File: src/rtl/uc_multiciclo_if.sv
// Bus between the multicycle control unit and the IR/PC/datapath side.
// master: datapath/IR side; slave: control unit.
interface uc_multiciclo_if #(
    parameter int unsigned DS_DEPTH = 16,
    parameter int unsigned RS_DEPTH = 16
);
    localparam int unsigned DS_W = $clog2(DS_DEPTH + 1);
    localparam int unsigned RS_W = $clog2(RS_DEPTH + 1);

    logic [5:0]      opcode;
    logic            z;
    logic [16:0]     ctrl;
    logic [2:0]      op_alu;
    logic            ir_we;
    logic            pc_we;
    logic [DS_W-1:0] ds_count;
    logic [RS_W-1:0] rs_count;
    logic            fault;
    logic [2:0]      fault_code;

    modport master (
        output opcode, z,
        input  ctrl, op_alu, ir_we, pc_we, ds_count, rs_count, fault, fault_code
    );

    modport slave (
        input  opcode, z,
        output ctrl, op_alu, ir_we, pc_we, ds_count, rs_count, fault, fault_code
    );
endinterface

File: src/rtl/uc_multiciclo.sv
// Multicycle control unit: FETCH -> EXEC -> (MEMW x MEM_LAT) -> FETCH, sticky FAULT.
// Define UC_STACK_CHECK_EN to enable stack depth tracking and fault detection.
module uc_multiciclo #(
    parameter int unsigned DS_DEPTH = 16,
    parameter int unsigned RS_DEPTH = 16,
    parameter int unsigned MEM_LAT  = 1
) (
    input  logic           clk,
    input  logic           rst_n,
    uc_multiciclo_if.slave bus
);
    localparam int unsigned DS_W = $clog2(DS_DEPTH + 1);
    localparam int unsigned RS_W = $clog2(RS_DEPTH + 1);

    localparam logic [16:0] C_WE3   = 17'h10000;
    localparam logic [16:0] C_WEZ   = 17'h08000;
    localparam logic [16:0] C_SINC  = 17'h04000;
    localparam logic [16:0] C_SALTO = 17'h02000;
    localparam logic [16:0] C_REGS  = 17'h01000;
    localparam logic [16:0] C_GUARD = 17'h00800;
    localparam logic [16:0] C_AMEM  = 17'h00400;
    localparam logic [16:0] C_SDIR  = 17'h00200;
    localparam logic [16:0] C_ARS   = 17'h00100;
    localparam logic [16:0] C_PRS   = 17'h00080;
    localparam logic [16:0] C_SRS   = 17'h00040;
    localparam logic [16:0] C_APD   = 17'h00020;
    localparam logic [16:0] C_PPD   = 17'h00010;
    localparam logic [16:0] C_SPD   = 17'h00008;
    localparam logic [16:0] C_SAM   = 17'h00004;
    localparam logic [16:0] C_EDL   = 17'h00002;
    localparam logic [16:0] C_EDH   = 17'h00001;

    typedef enum logic [1:0] {S_FETCH, S_EXEC, S_MEMW, S_FAULT} state_t;

    state_t      r_state, w_next;
    logic [3:0]  r_wait;
    logic [16:0] w_dec, w_fin, w_ctrl;
    logic        w_is_load, w_is_store, w_mem, w_trip;
    logic        w_ir_we, w_pc_we;
    logic [2:0]  w_op_alu;

    // w_dec holds the strobes common to every cycle of the instruction; the
    // load/store write strobe (w_fin) is added only on the completing cycle.
    always_comb begin
        w_dec      = '0;
        w_is_load  = 1'b0;
        w_is_store = 1'b0;
        casez (bus.opcode)
            6'b0?????: w_dec = C_WE3 | C_WEZ | C_SINC;
            6'b1000??: w_dec = C_WE3 | C_SINC | C_REGS;
            6'b1001??: w_dec = C_SINC | C_APD | C_PPD | C_SPD;
            6'b1010??: w_dec = C_WE3 | C_SINC | C_APD | C_SPD;
            6'b1011??: begin
                w_dec     = C_AMEM | C_SDIR | C_SAM | C_SINC;
                w_is_load = 1'b1;
            end
            6'b1100??: begin
                w_dec      = C_AMEM | C_SAM | C_SINC;
                w_is_store = 1'b1;
            end
            6'b1101??: w_dec = C_SINC;
            6'b111000: w_dec = C_EDH | C_SINC;
            6'b111001: w_dec = C_EDL | C_SINC;
            6'b111010: w_dec = C_SALTO | C_ARS | C_SRS;
            6'b111011: w_dec = C_ARS | C_PRS;
            6'b111100: w_dec = '0;
            6'b111101: w_dec = bus.z ? C_SINC : '0;
            6'b111110: w_dec = bus.z ? '0 : C_SINC;
            6'b111111: w_dec = C_SINC | C_SALTO;
            default:   w_dec = '0;
        endcase
    end

    assign w_mem = w_is_load | w_is_store;
    assign w_fin = (w_is_load ? C_WE3 : '0) | (w_is_store ? C_GUARD : '0);

    always_comb begin
        w_next   = r_state;
        w_ctrl   = '0;
        w_ir_we  = 1'b0;
        w_pc_we  = 1'b0;
        w_op_alu = bus.opcode[4:2];
        case (r_state)
            S_FETCH: begin
                w_ir_we = 1'b1;
                w_next  = S_EXEC;
            end
            S_EXEC: begin
                if (w_trip) begin
                    w_next = S_FAULT;
                end else if (w_mem && MEM_LAT != 0) begin
                    w_ctrl = w_dec;
                    w_next = S_MEMW;
                end else begin
                    w_ctrl  = w_dec | w_fin;
                    w_pc_we = 1'b1;
                    w_next  = S_FETCH;
                end
            end
            S_MEMW: begin
                w_ctrl = w_dec;
                if (r_wait == 4'(MEM_LAT - 1)) begin
                    w_ctrl  = w_dec | w_fin;
                    w_pc_we = 1'b1;
                    w_next  = S_FETCH;
                end
            end
            S_FAULT: w_op_alu = '0;
            default: w_next = S_FETCH;
        endcase
        // Gate everything during reset: FETCH would otherwise drive ir_we.
        if (!rst_n) begin
            w_ctrl   = '0;
            w_ir_we  = 1'b0;
            w_pc_we  = 1'b0;
            w_op_alu = '0;
        end
    end

    always_ff @(posedge clk or negedge rst_n) begin
        if (!rst_n) begin
            r_state <= S_FETCH;
            r_wait  <= '0;
        end else begin
            r_state <= w_next;
            if (r_state == S_EXEC && w_next == S_MEMW)
                r_wait <= '0;
            else if (r_state == S_MEMW)
                r_wait <= r_wait + 4'd1;
        end
    end

    assign bus.ctrl   = w_ctrl;
    assign bus.ir_we  = w_ir_we;
    assign bus.pc_we  = w_pc_we;
    assign bus.op_alu = w_op_alu;

`ifdef UC_STACK_CHECK_EN
    logic [DS_W-1:0] r_ds;
    logic [RS_W-1:0] r_rs;
    logic [2:0]      r_fcode, w_fcode;
    logic            w_ds_inc, w_ds_dec, w_rs_inc, w_rs_dec, w_commit;

    always_comb begin
        w_ds_inc = (bus.opcode[5:2] == 4'b1001);
        w_ds_dec = (bus.opcode[5:2] == 4'b1010);
        w_rs_inc = (bus.opcode == 6'b111011);
        w_rs_dec = (bus.opcode == 6'b111010);
        w_fcode  = 3'd0;
        if (w_ds_inc && r_ds == DS_W'(DS_DEPTH))      w_fcode = 3'd1;
        else if (w_ds_dec && r_ds == '0)              w_fcode = 3'd2;
        else if (w_rs_inc && r_rs == RS_W'(RS_DEPTH)) w_fcode = 3'd3;
        else if (w_rs_dec && r_rs == '0)              w_fcode = 3'd4;
        else if (bus.opcode[5:2] == 4'b1101)          w_fcode = 3'd5;
        w_trip = (w_fcode != 3'd0);
    end

    assign w_commit = (r_state == S_EXEC) && !w_trip;

    always_ff @(posedge clk or negedge rst_n) begin
        if (!rst_n) begin
            r_ds    <= '0;
            r_rs    <= '0;
            r_fcode <= '0;
        end else begin
            if (w_commit) begin
                if (w_ds_inc)      r_ds <= r_ds + 1'b1;
                else if (w_ds_dec) r_ds <= r_ds - 1'b1;
                if (w_rs_inc)      r_rs <= r_rs + 1'b1;
                else if (w_rs_dec) r_rs <= r_rs - 1'b1;
            end
            if (r_state == S_EXEC && w_trip)
                r_fcode <= w_fcode;
        end
    end

    assign bus.ds_count   = r_ds;
    assign bus.rs_count   = r_rs;
    assign bus.fault      = (r_state == S_FAULT);
    assign bus.fault_code = r_fcode;
`else
    assign w_trip         = 1'b0;
    assign bus.ds_count   = '0;
    assign bus.rs_count   = '0;
    assign bus.fault      = 1'b0;
    assign bus.fault_code = '0;
`endif
endmodule

File: src/flat_wrapper.sv
// flat-port wrapper written by rule: the top's interface ports become plain ports
module uc_multiciclo_flat 
#(
    parameter int unsigned DS_DEPTH = 16,
    parameter int unsigned RS_DEPTH = 16,
    parameter int unsigned MEM_LAT  = 1
)
  (clk, rst_n, bus_opcode, bus_z, bus_ctrl, bus_op_alu, bus_ir_we, bus_pc_we, bus_ds_count, bus_rs_count, bus_fault, bus_fault_code);
  uc_multiciclo_if #(.DS_DEPTH(DS_DEPTH), .RS_DEPTH(RS_DEPTH)) bus_i ();
  input  logic clk;
  input  logic rst_n;
  input wire logic [$bits(bus_i.opcode)-1:0] bus_opcode;
  input wire logic [$bits(bus_i.z)-1:0] bus_z;
  output wire logic [$bits(bus_i.ctrl)-1:0] bus_ctrl;
  output wire logic [$bits(bus_i.op_alu)-1:0] bus_op_alu;
  output wire logic [$bits(bus_i.ir_we)-1:0] bus_ir_we;
  output wire logic [$bits(bus_i.pc_we)-1:0] bus_pc_we;
  output wire logic [$bits(bus_i.ds_count)-1:0] bus_ds_count;
  output wire logic [$bits(bus_i.rs_count)-1:0] bus_rs_count;
  output wire logic [$bits(bus_i.fault)-1:0] bus_fault;
  output wire logic [$bits(bus_i.fault_code)-1:0] bus_fault_code;
  assign bus_i.opcode = bus_opcode;
  assign bus_i.z = bus_z;
  assign bus_ctrl = bus_i.ctrl;
  assign bus_op_alu = bus_i.op_alu;
  assign bus_ir_we = bus_i.ir_we;
  assign bus_pc_we = bus_i.pc_we;
  assign bus_ds_count = bus_i.ds_count;
  assign bus_rs_count = bus_i.rs_count;
  assign bus_fault = bus_i.fault;
  assign bus_fault_code = bus_i.fault_code;
  uc_multiciclo #(.DS_DEPTH(DS_DEPTH), .RS_DEPTH(RS_DEPTH), .MEM_LAT(MEM_LAT)) u_core (.clk(clk), .rst_n(rst_n), .bus(bus_i));
endmodule
File: config.mk
export PLATFORM = asap7
export DESIGN_NAME = uc_multiciclo_flat
export DESIGN_NICKNAME = d
export VERILOG_FILES = /design/src/rtl/uc_multiciclo_if.sv /design/src/rtl/uc_multiciclo.sv /design/src/flat_wrapper.sv
export SDC_FILE = /design/constraint.sdc
export NUM_CORES = 1
export LEC_CHECK = 0
export BUFFER_PORTS_ARGS = -buffer_cell BUFx2_ASAP7_75t_R
export CAP_MARGIN = 20
export CORE_ASPECT_RATIO = 1.2
export CORE_UTILIZATION = 50
export CORNER = WC
export CTS_CLUSTER_SIZE = 30
export DETAILED_ROUTE_END_ITERATION = 8
export HOLD_SLACK_MARGIN = 5.0
export PLACE_DENSITY_LB_ADDON = 0.25
export SYNTH_ARGS = -nofsm -noshare
export SYNTH_HDL_FRONTEND = slang
export SYNTH_SLANG_ARGS = --single-unit
File: constraint.sdc
# times in ps, capacitances in fF
create_clock -name clk -period 605 [get_ports clk]
set_input_delay 30.25 -clock clk [delete_from_list [all_inputs] [get_ports clk]]
set_output_delay 30.25 -clock clk [all_outputs]
set_load 5 [all_outputs]
==> results of run 1 <==
==> per-layer routing <==
| layer | vias up | GRT usage [%] | wire [um] | share of wire [%] |
|---|---|---|---|---|
| M6 | 0 | 0 | 0 | 0 |
| M1 | 363 | - | - | - |
| M2 | 473 | 12.8 | 78 | 36 |
| M5 | 0 | 3.65 | 15 | 6.8 |
| M4 | 28 | 1.00 | 17 | 7.8 |
| M7 | - | 0 | 0 | 0 |
| M3 | 71 | 13.3 | 108 | 49 |
==> worst max-delay path by stage <==
stage | end | cells past startpoint | startpoint | slack, ps
after floorplan | bus_ctrl[5] | 5 | u_core.r_state[1] | 224
after global placement | bus_ctrl[7] | 5 | u_core.r_state[1] | 174
after detailed placement | bus_ctrl[7] | 5 | u_core.r_state[1] | 168
after CTS | bus_ctrl[7] | 5 | u_core.r_state[1] | 109
after global routing | bus_ctrl[7] | 5 | u_core.r_state[1] | 93
final | bus_ctrl[7] | 5 | u_core.r_state[1] | 110
==> state kept, by name (all words and copies together), names as in the netlist <==
name	flops
u_core.r_state	2
u_core.r_wait	4
==> where the power goes <==
| group | leakage [nW] | total [mW] | switching, mW | internal, mW |
|---|---|---|---|---|
| clock network | 2.83 | 0.00689 | 0.00299 | 0.00390 |
| logic | 143 | 0.0434 | 0.0254 | 0.0179 |
| registers | 12.8 | 0.0211 | 0.00731 | 0.0138 |
==> cell usage in the layout (no fill, tap or decap), types with 2 or more instances in the layout <==
cell type,Yosys,layout
NAND2x1,2,2
DFFASRHQNx1,6,6
AND2x2,10,10
INVx1,10,10
OA211x2,3,3
TIELOx1,1,14
AND3x1,12,12
TIEHIx1,1,6
OR3x1,2,2
NOR2x1,6,6
AO21x1,8,8
AND4x1,5,5
OA21x2,2,2
AND2x4,2,2
BUFx2,21,34
==> cell families (layout without fill, tap and decap cells) <==
group | count (synthesis) | count (layout) | share of synthesized area [%]
flip-flops | 6 | 6 | 20.7
buffers and inverters | 34 | 45 | 22.1
XOR/XNOR | 3 | 3 | 4.50
other | 2 | 20 | 0.795
AO/OA/AOI/OAI | 16 | 16 | 14.6
AND/OR/NAND/NOR | 42 | 42 | 37.4
==> area by class of cell <==
class | count | area [sq um] | share of cell area [%]
multi-input cells | 61 | 6.21 | 46.4
inverters | 11 | 0.496 | 3.70
clock buffers | 3 | 0.219 | 1.63
tie cells | 20 | 0.875 | 6.54
well taps | 36 | 1.05 | 7.84
flip-flops and latches | 6 | 2.27 | 17.0
repair buffers | 31 | 2.26 | 16.9
==> metrics by stage <==
step / cell area [sq um] / total power [mW] / hold slack, ps / utilization (%)
after detailed placement: 13.1 / 0.0647 / 43.4 / 64.0
final: 13.4 / 0.0714 / 5.51 / 65.4
after floorplan: 11.8 / 0.0616 / 2.00 / -
after global routing: 13.4 / 0.0747 / 6.02 / 65.4
after CTS: 13.4 / 0.0718 / 5.82 / 65.4
after global placement: 13.1 / 0.0642 / 41.9 / 64.0
==> worst max-delay path: cells and delay by family, from the launching register on <==
kind,cells,cell delay [ps]
buf+inv,1,39
xor+xnor,1,70
simple gates,3,162
flops,1,139
==> repair_timing <==
| action | in CTS | in global routing |
|---|---|---|
| hold endpoints to repair | 6 | 0 |
| setup buffers | 0 | 0 |
| hold buffers | 1 | 0 |
==> run summary, run 1 <==
First-pass GRT wire length: 372 um
CTS tree: built
Peak supply drop: 0.00177 V
Commonest cells in the netlist: BUFx2, AND3x1, AND2x2, INVx1, AO21x1
Relative slew margins: 57.4%
Min Tclk post-route: 495 ps
Total gr overflow: 0
Power density over cell area: 5340 mW/mm^2
Drt total wl: 219 um
Die Span X: 6.28 um
Die Height: 7.14 um
Slowest-stage cell, CP: DFFASRHQNx1
Register area share after synthesis: 20.7%
R2R depth: 4
Post-placement cell count: 164
Origin of the critical flop-to-flop path: u_core.r_state[1]
Sink Count: 6
I/O Buffers: 30
Hold Path Class: in2async
Top-count cell post-synth: BUFx2
Total core area: 20.5 sq um
Synth area leader: DFFASRHQNx1
Vias: 935
Final slew viol count: 0
Fill cells: 131
Worst-path fanout max: 10
Post-cts sizing count: 0
CTS root buffer: BUFx2
Die Area: 44.9 sq um
Fin. Hold Viols: 0
Endpoint type of the worst setup path: output port
CTS clk-pin slew, worst paths: 18 ps
Clock skew: 2.32 ps
RSZ-0062 raised after global routing: false
Vias per cell: 5.57
Number of top-level pins: 45
Row count: 18
Setup WS post-layout: 110 ps
Crit Reg-Reg Endpoint: u_core.r_wait[1]
TNS Setup: 0 ps
# nets final: 143
Crit Path Category: reg2out
Mapped Area: 11.0 sq um
Crit path required time: 575 ps
Drt wl/cell: 1.30 um
Number of routed nets with antenna violations: 0
Final Cycle Share: 81.8%
Starting Density: 53.8%
GRT Total Usage: 6.31%
Layout area overhead: 21.6%
Post-synthesis async set-or-reset flop share: 100%
Fraction of layout cells with a size suffix above 1: 41.7%
Post-synth top area share: 20.7%
CP peak stage delay: 139 ps
Max Fclk: 2.02 GHz
Avg Cell Area, Syn: 0.107 sq um
Critical path arrival: 465 ps
Vias in the first global route: 875
Synth warnings: 1
Tightest Pin Transition: 136 ps
Router iterations before antenna repair: 2
Maximum root-to-sink buffer count: 2
Most used flip-flop cell after synthesis: DFFASRHQNx1
Netlist cell types: 27
Pin count of the biggest net entering global routing: 17
Top cells by area, synth: DFFASRHQNx1, BUFx2, AND3x1, AND2x2, AO21x1
N_diodes: 0
R2R setup slack: 266 ps
Run status: finished clean
Clock Latency Late Sink: 52 ps
Place WS: 168 ps
CTS Buf Count: 3
Post-DP HPWL: 186 um
Lkg Pwr: 158 nW
Crit-path cells: XOR2x1 -> AND5x2 -> AND3x1 -> AND2x4 -> BUFx2
Max cap viols: 0
GP Congestion: 0.490
Post-Syn Instances: 103
DR iter-0 viols: 20
DRC viols: 0
Fin cells: 168
Setup violators final: 0
Synthesized flop and latch total: 6
CP startpoint kind: flip-flop
H-tree levels: 1
Note: power is estimated with default switching activity, not from simulation.
==> run 2: changes to the inputs <==
--- a/config.mk
+++ b/config.mk
@@ -5,10 +5,11 @@
 export SDC_FILE = /design/constraint.sdc
 export NUM_CORES = 1
 export LEC_CHECK = 0
+export ABC_AREA = 1
 export BUFFER_PORTS_ARGS = -buffer_cell BUFx2_ASAP7_75t_R
 export CAP_MARGIN = 20
 export CORE_ASPECT_RATIO = 1.2
-export CORE_UTILIZATION = 50
+export CORE_UTILIZATION = 42
 export CORNER = WC
 export CTS_CLUSTER_SIZE = 30
 export DETAILED_ROUTE_END_ITERATION = 8
==> constraint.sdc (replaced) <==
# times in ps, capacitances in fF
create_clock -name clk -period 450 [get_ports clk]
set_input_delay 22.5 -clock clk [delete_from_list [all_inputs] [get_ports clk]]
set_output_delay 22.5 -clock clk [all_outputs]
set_load 5 [all_outputs]
==> run summary, run 2 <==
Run status: finished clean
Endpoint type of the worst setup path: output port
R2R setup slack: 129 ps (-137 ps)
Starting Density: 43.0% (-11 points)
Tightest Pin Transition: 82.1 ps (-54.2 ps)
CP peak stage delay: 118 ps (-20 ps)
Maximum root-to-sink buffer count: 2 (unchanged)
Crit Path Category: reg2out
Synth warnings: 1 (unchanged)
Register area share after synthesis: 19.6% (-1.0 points)
Sink Count: 6 (unchanged)
Vias per cell: 4.90 (-12%)
Fin. Hold Viols: 0 (unchanged)
Number of routed nets with antenna violations: 0 (unchanged)
Layout area overhead: 30.1%
Total gr overflow: 0 (unchanged)
N_diodes: 0 (unchanged)
Synth area leader: DFFASRHQNx1
Die Span X: 6.80 um (+8.1%)
Total core area: 26.9 sq um (+32%)
Most common cell after layout, fill and taps aside: BUFx2
Post-placement cell count: 181 (+10%)
GP Congestion: 0.469 (-4.2%)
Relative slew margins: 74.3% (+17 points)
DR iter-0 viols: 1 (-95%)
Commonest cells in the netlist: BUFx2, NOR2x1, INVx1, NAND2x1
Row count: 21 (+3)
Setup WS post-layout: 16.6 ps (-93.4 ps)
Post-synth top area share: 19.6% (-1.0 points)
Top cells by area, synth: DFFASRHQNx1, BUFx2, NOR2x1, NAND2x1, OAI21x1
CTS Buf Count: 3 (unchanged)
Synthesized flop and latch total: 6 (unchanged)
Crit path buffers/inverters: 2 (+1)
Fraction of layout cells with a size suffix above 1: 39.5% (-2.2 points)
Post-Syn Instances: 108 (+4.9%)
Avg Cell Area, Syn: 0.107 sq um (+0.42%)
Place WS: 60.7 ps (-107 ps)
Setup violators final: 0 (unchanged)
Mapped Area: 11.6 sq um (+5.3%)
Min Tclk post-route: 433 ps
Die Area: 52.7 sq um (+17%)
Drt wl/cell: 1.24 um (-5.0%)
Post-synthesis async set-or-reset flop share: 100% (unchanged)
Netlist cell types: 26 (-3.7%)
Area occupied by multi-input gates: 7.14 sq um (+15%)
Largest register FFs: 4 (unchanged)
Registers with the most flip-flops: u_core.r_wait: 4 flops, u_core.r_state: 2 flops
Top-count cell post-synth: BUFx2
Util after Layout: 56.0% (-9.4 points)
Hold Path Class: in2async
Most used flip-flop cell after synthesis: DFFASRHQNx1
Final slew viol count: 0 (unchanged)
CP startpoint kind: flip-flop
H-tree levels: 1 (unchanged)
Max Fclk: 2.31 GHz
Most frequent cells in the layout: BUFx2, TIELOx1, NOR2x1, INVx1, NAND2x1
CTS clk-pin slew, worst paths: 20 ps (+2 ps)
CTS tree: built
Number of top-level pins: 45 (unchanged)
First-pass GRT wire length: 381 um (+2.4%)
Critical path arrival: 411 ps (-54 ps)
Post-DP HPWL: 200 um (+7.6%)
Lkg Pwr: 170 nW (+7.2%)
Vias in the first global route: 943 (+7.8%)
Max cap viols: 0 (unchanged)
Slowest-stage cell, CP: DFFASRHQNx1
Vias: 926 (-0.96%)
# nets final: 158 (+10%)
CP dominant cell by count: NOR2x2
FF+latch area: 2.27 sq um (unchanged)
Register name with the most flops: u_core.r_wait
Die Height: 7.75 um (+8.6%)
Router iterations before antenna repair: 3 (+1)
Drt total wl: 234 um (+6.8%)
CTS root buffer: BUFx2
Clock skew: 2.60 ps (+0.278 ps)
Peak supply drop: 0.00405 V (+130%)
DRC viols: 0 (unchanged)
I/O Buffers: 30 (unchanged)
Fill cells: 170 (+30%)
Pin count of the biggest net entering global routing: 10 (-7)
Family with the most delay on the worst path: simple AND/OR/NAND/NOR gates
Worst-path fanout max: 8 (-2)
Clock Latency Late Sink: 52 ps (about the same)
Power density over cell area: 7070 mW/mm^2 (+32%)
GRT Total Usage: 5.55% (-0.76 points)
Crit-path cells: INVx2 -> NOR2x1 -> NOR2x2 -> NOR2x2 -> NAND2x2 -> NOR3x1 -> BUFx2
Crit path required time: 428 ps (-147 ps)
Final Cycle Share: 96.3%
Fin cells: 189 (+13%)
run 2: cell types whose count changed in the layout (fill, tap and decap cells not counted), sizes merged, moves of 4 or more:
cell   before  now
BUF        34   38
AND4        5    1
AND2       12    5
OAI21       1    7
NOR2        6   16
NAND2       2   12
INV        11   15
run 2: cell families after synthesis:
group | Yosys count | synth area share (%)
XOR/XNOR | 1 | 1.38
buffers and inverters | 32 | 18.0
other | 2 | 0.755
AO/OA/AOI/OAI | 15 | 13.8
AND/OR/NAND/NOR | 52 | 46.4
flip-flops | 6 | 19.6
run 2: path summary, 6_finish.rpt:
check	startpoint	endpoint	depth (start not counted)
setup / recovery	u_core.r_state[1]	bus_ctrl[1]	7
min in group clk	bus_opcode[4]	u_core.r_state[1]	5
max in group asynchronous	rst_n	u_core.r_wait[0]	3
setup reg to reg	u_core.r_state[0]	u_core.r_wait[1]	5
hold reg to reg	u_core.r_wait[2]	u_core.r_wait[2]	1
hold / removal	rst_n	u_core.r_state[0]	3
run 2: final cells by class:
cell class / instances / area share [%]
Multi-Input combinational cell: 68 / 47.4
Timing Repair Buffer: 35 / 17.0
Sequential cell: 6 / 15.1
Tap cell: 42 / 8.12
Tie cell: 20 / 5.80
Inverter: 15 / 5.13
Clock buffer: 3 / 1.45
run 2: metrics by stage:
stage	area [sq um]	total power, mW	TNS [ps]	hold slack (ps)
after CTS	15.0	0.106	0	35.1
after detailed placement	14.5	0.0935	0	33.9
after global routing	15.1	0.111	-0.0617	38.2
after global placement	14.5	0.0927	0	33.0
after floorplan	12.4	0.0837	0	-5.75
final	15.1	0.107	0	37.1
run 2: worst register-to-register path, stage delays in order, from the launching register on:
cell and delay, ps:
DFFASRHQNx1 101, BUFx3 41, BUFx2 34, NAND2x1 40
OAI21x1 46, OAI21x1 26
run 2: power by group:
part | internal, mW | total [mW] | switching (mW)
logic | 0.0243 | 0.0723 | 0.0479
registers | 0.0183 | 0.0246 | 0.00632
clock network | 0.00525 | 0.00961 | 0.00435
run 2: metal layers:
| layer | routed length (um) | track usage, % | share of wire [%] |
|---|---|---|---|
| M2 | 76 | 10.9 | 32 |
| M3 | 106 | 10.6 | 45 |
| M4 | 30 | 2.51 | 13 |
| M5 | 20 | 3.50 | 8.5 |
| M6 | 0 | 0 | 0 |
| M7 | 0 | 0 | 0 |
run 2: what timing repair did:
item | 4_1_cts | 5_1_grt
resized for setup | 0 | 0
setup endpoints to repair | 2 | 6
setup buffers | 2 | 1
hold endpoints to repair | 6 | 0
hold buffers | 2 | 0
==> run 3: changes to the inputs <==
--- a/config.mk
+++ b/config.mk
@@ -8,13 +8,13 @@
 export ABC_AREA = 1
 export BUFFER_PORTS_ARGS = -buffer_cell BUFx2_ASAP7_75t_R
 export CAP_MARGIN = 20
-export CORE_ASPECT_RATIO = 1.2
 export CORE_UTILIZATION = 42
 export CORNER = WC
 export CTS_CLUSTER_SIZE = 30
 export DETAILED_ROUTE_END_ITERATION = 8
 export HOLD_SLACK_MARGIN = 5.0
 export PLACE_DENSITY_LB_ADDON = 0.25
+export RECOVER_POWER = 100
 export SYNTH_ARGS = -nofsm -noshare
 export SYNTH_HDL_FRONTEND = slang
 export SYNTH_SLANG_ARGS = --single-unit
==> run summary, run 3 (synthesis gave the netlist of run 2 again) <==
Total gr overflow: 0 (unchanged)
Pin count of the biggest net entering global routing: 10 (unchanged)
Final Cycle Share: 96.7% (+0.44 points)
Total core area: 26.6 sq um (-1.3%)
GP Congestion: 0.468 (-0.28%)
Top sig layer: M5
Post-placement cell count: 177 (-2.2%)
I/O Buffers: 30 (unchanged)
Crit path from: u_core.r_state[0]
H-tree levels: 1 (unchanged)
Net Switching: 0.0591 mW (+0.93%)
Max Fclk: 2.30 GHz (-0.45%)
Number of routed nets with antenna violations: 0 (unchanged)
Vias in the first global route: 941 (-0.21%)
TNS Setup: 0 ps (unchanged)
Router iterations before antenna repair: 2 (-1)
Fin. Hold Viols: 0 (unchanged)
CP peak stage delay: 107 ps (-11 ps)
Wire length on M4: 22 um (-27%)
Power density over cell area: 7170 mW/mm^2 (+1.5%)
GRT Total Usage: 5.65% (+0.097 points)
Critical path arrival: 413 ps (+2 ps)
# nets final: 159 (+0.63%)
Clock share of power: 8.9% (about the same)
Sw Ratio: 54.8% (-0.15 points)
Fill cells: 167 (-1.8%)
Combinational Power Share: 67.6% (-0.3 points)
Fraction of layout cells with a size suffix above 1: 39.9% (+0.41 points)
M3 WL: 112 um (+5.7%)
Starting Density: 43.6% (+0.57 points)
CP startpoint kind: flip-flop
Area occupied by multi-input gates: 7.14 sq um (unchanged)
CTS clk-pin slew, worst paths: 20 ps (about the same)
Run status: finished clean
Register name with the most flops: u_core.r_wait
Post-cts sizing count: 0 (unchanged)
DR iter-0 viols: 22 (+21)
Tightest Pin Transition: 93.0 ps (+11.0 ps)
FF+latch area: 2.27 sq um (unchanged)
DRC viols: 0 (unchanged)
Slowest-stage cell, CP: DFFASRHQNx1
CTS tree: built
Layout area overhead: 29.7%
N_diodes: 0 (unchanged)
R2R depth: 5 (unchanged)
Post-DP HPWL: 200 um (-0.20%)
Relative slew margins: 70.9% (-3.4 points)
Crit path required time: 428 ps (about the same)
Endpoint type of the worst setup path: output port
Drt total wl: 234 um (unchanged)
R2R setup slack: 125 ps (-4 ps)
First-pass GRT wire length: 384 um (+0.79%)
Crit Path Category: reg2out
Family with the most delay on the worst path: simple AND/OR/NAND/NOR gates
Vias: 945 (+2.1%)
Clock skew: 2.91 ps (+0.308 ps)
Clock Latency Late Sink: 52 ps (about the same)
Setup violators final: 0 (unchanged)
Crit-path cells: BUFx3 -> NOR2x1 -> NOR2x2 -> NOR2x2 -> AND3x2 -> BUFx2
Die Height: 7.25 um (-6.5%)
Min Tclk post-route: 435 ps (+1.97 ps)
CTS Buf Count: 3 (unchanged)
Lkg Pwr: 171 nW (+0.87%)
Number of top-level pins: 45 (unchanged)
Vias per cell: 5.08 (+3.7%)
Origin of the critical flop-to-flop path: u_core.r_state[1]
Peak supply drop: 0.00391 V (-3.5%)
Worst-path fanout max: 8 (unchanged)
Drt wl/cell: 1.26 um (+1.6%)
Max cap viols: 0 (unchanged)
Most common cell after layout, fill and taps aside: BUFx2
Power share of the sequential group: 23.5% (+0.4 points)
Most frequent cells in the layout: BUFx2, TIELOx1, NOR2x1, INVx1, NAND2x1
Final slew viol count: 0 (unchanged)
Die Area: 52.6 sq um (-0.16%)
Crit path buffers/inverters: 2 (unchanged)
M2 WL: 80 um (+5.3%)
Crit Reg-Reg Endpoint: u_core.r_wait[3]
Largest register FFs: 4 (unchanged)
Registers with the most flip-flops: u_core.r_wait: 4 flops, u_core.r_state: 2 flops
Maximum root-to-sink buffer count: 2 (unchanged)
Fin cells: 186 (-1.6%)
Row count: 19 (-9.5%)
Hold Path Class: in2async
Sink Count: 6 (unchanged)
CP dominant cell by count: NOR2x2
Die Span X: 7.25 um (+6.7%)
CTS root buffer: BUFx2
Int Pwr: 0.0486 mW (+1.5%)
RSZ-0062 raised after global routing: false
[run 3: cell types whose count changed in the layout (fill, tap and decap cells not counted)]
cell,change
BUFx2,+1
[run 3: metrics by stage]
step           area, sq um  total power [mW]  utilization (%)  hold WS [ps]  setup slack (ps)
6_report              15.0             0.108             56.5          36.5              14.6
5_1_grt               15.0             0.112             56.5          38.1             0.841
4_1_cts               14.9             0.106             56.0          36.4              6.25
3_5_place_dp          14.4            0.0938             54.0          34.4              58.7
3_3_place_gp          14.4            0.0929             54.0          33.9              62.8
2_1_floorplan         12.4            0.0837                -         -5.75              45.8
[run 3: layout make-up]
class / instances / area share (%)
multi-input combinational: 68 / 47.5
clock buffer: 3 / 1.45
inverter: 15 / 5.14
timing repair buffer: 36 / 17.6
tie: 20 / 5.82
sequential: 6 / 15.1
tap: 38 / 7.37
[run 3: worst min-delay path: cells and delay by family]
| kind | cells | cell delay (ps) |
|---|---|---|
| buffers and inverters | 3 | 104 |
[run 3: repair_timing]
action / 4_1_cts / 5_1_grt
endpoints found under the hold margin: 6 / 0
setup buffers: 2 / 2
setup endpoints to repair: 4 / 8
hold buffers: 2 / 0
[run 3: worst max path at each step]
stage | endpoint | depth (start not counted)
5_1_grt | bus_ctrl[13] | 6
2_1_floorplan | bus_ctrl[10] | 7
6_report | bus_ctrl[13] | 6
4_1_cts | bus_ctrl[1] | 7
3_3_place_gp | bus_ctrl[1] | 7
3_5_place_dp | bus_ctrl[1] | 7
[run 3: power groups by stage]
stage	combinational, mW	sequential [mW]	clock [mW]
final	0.0730	0.0253	0.00956
after global placement	0.0668	0.0262	0
after detailed placement	0.0674	0.0264	0
after floorplan	0.0581	0.0256	0
after global routing	0.0765	0.0259	0.0101
after CTS	0.0713	0.0253	0.00973
[run 3: per-layer routing]
layer | global-route usage [%] | up-vias
M2 | 11.1 | 472
M1 | - | 383
M5 | 3.24 | 0
M4 | 2.36 | 31
M7 | 0 | -
M3 | 11.1 | 59
M6 | 0 | 0
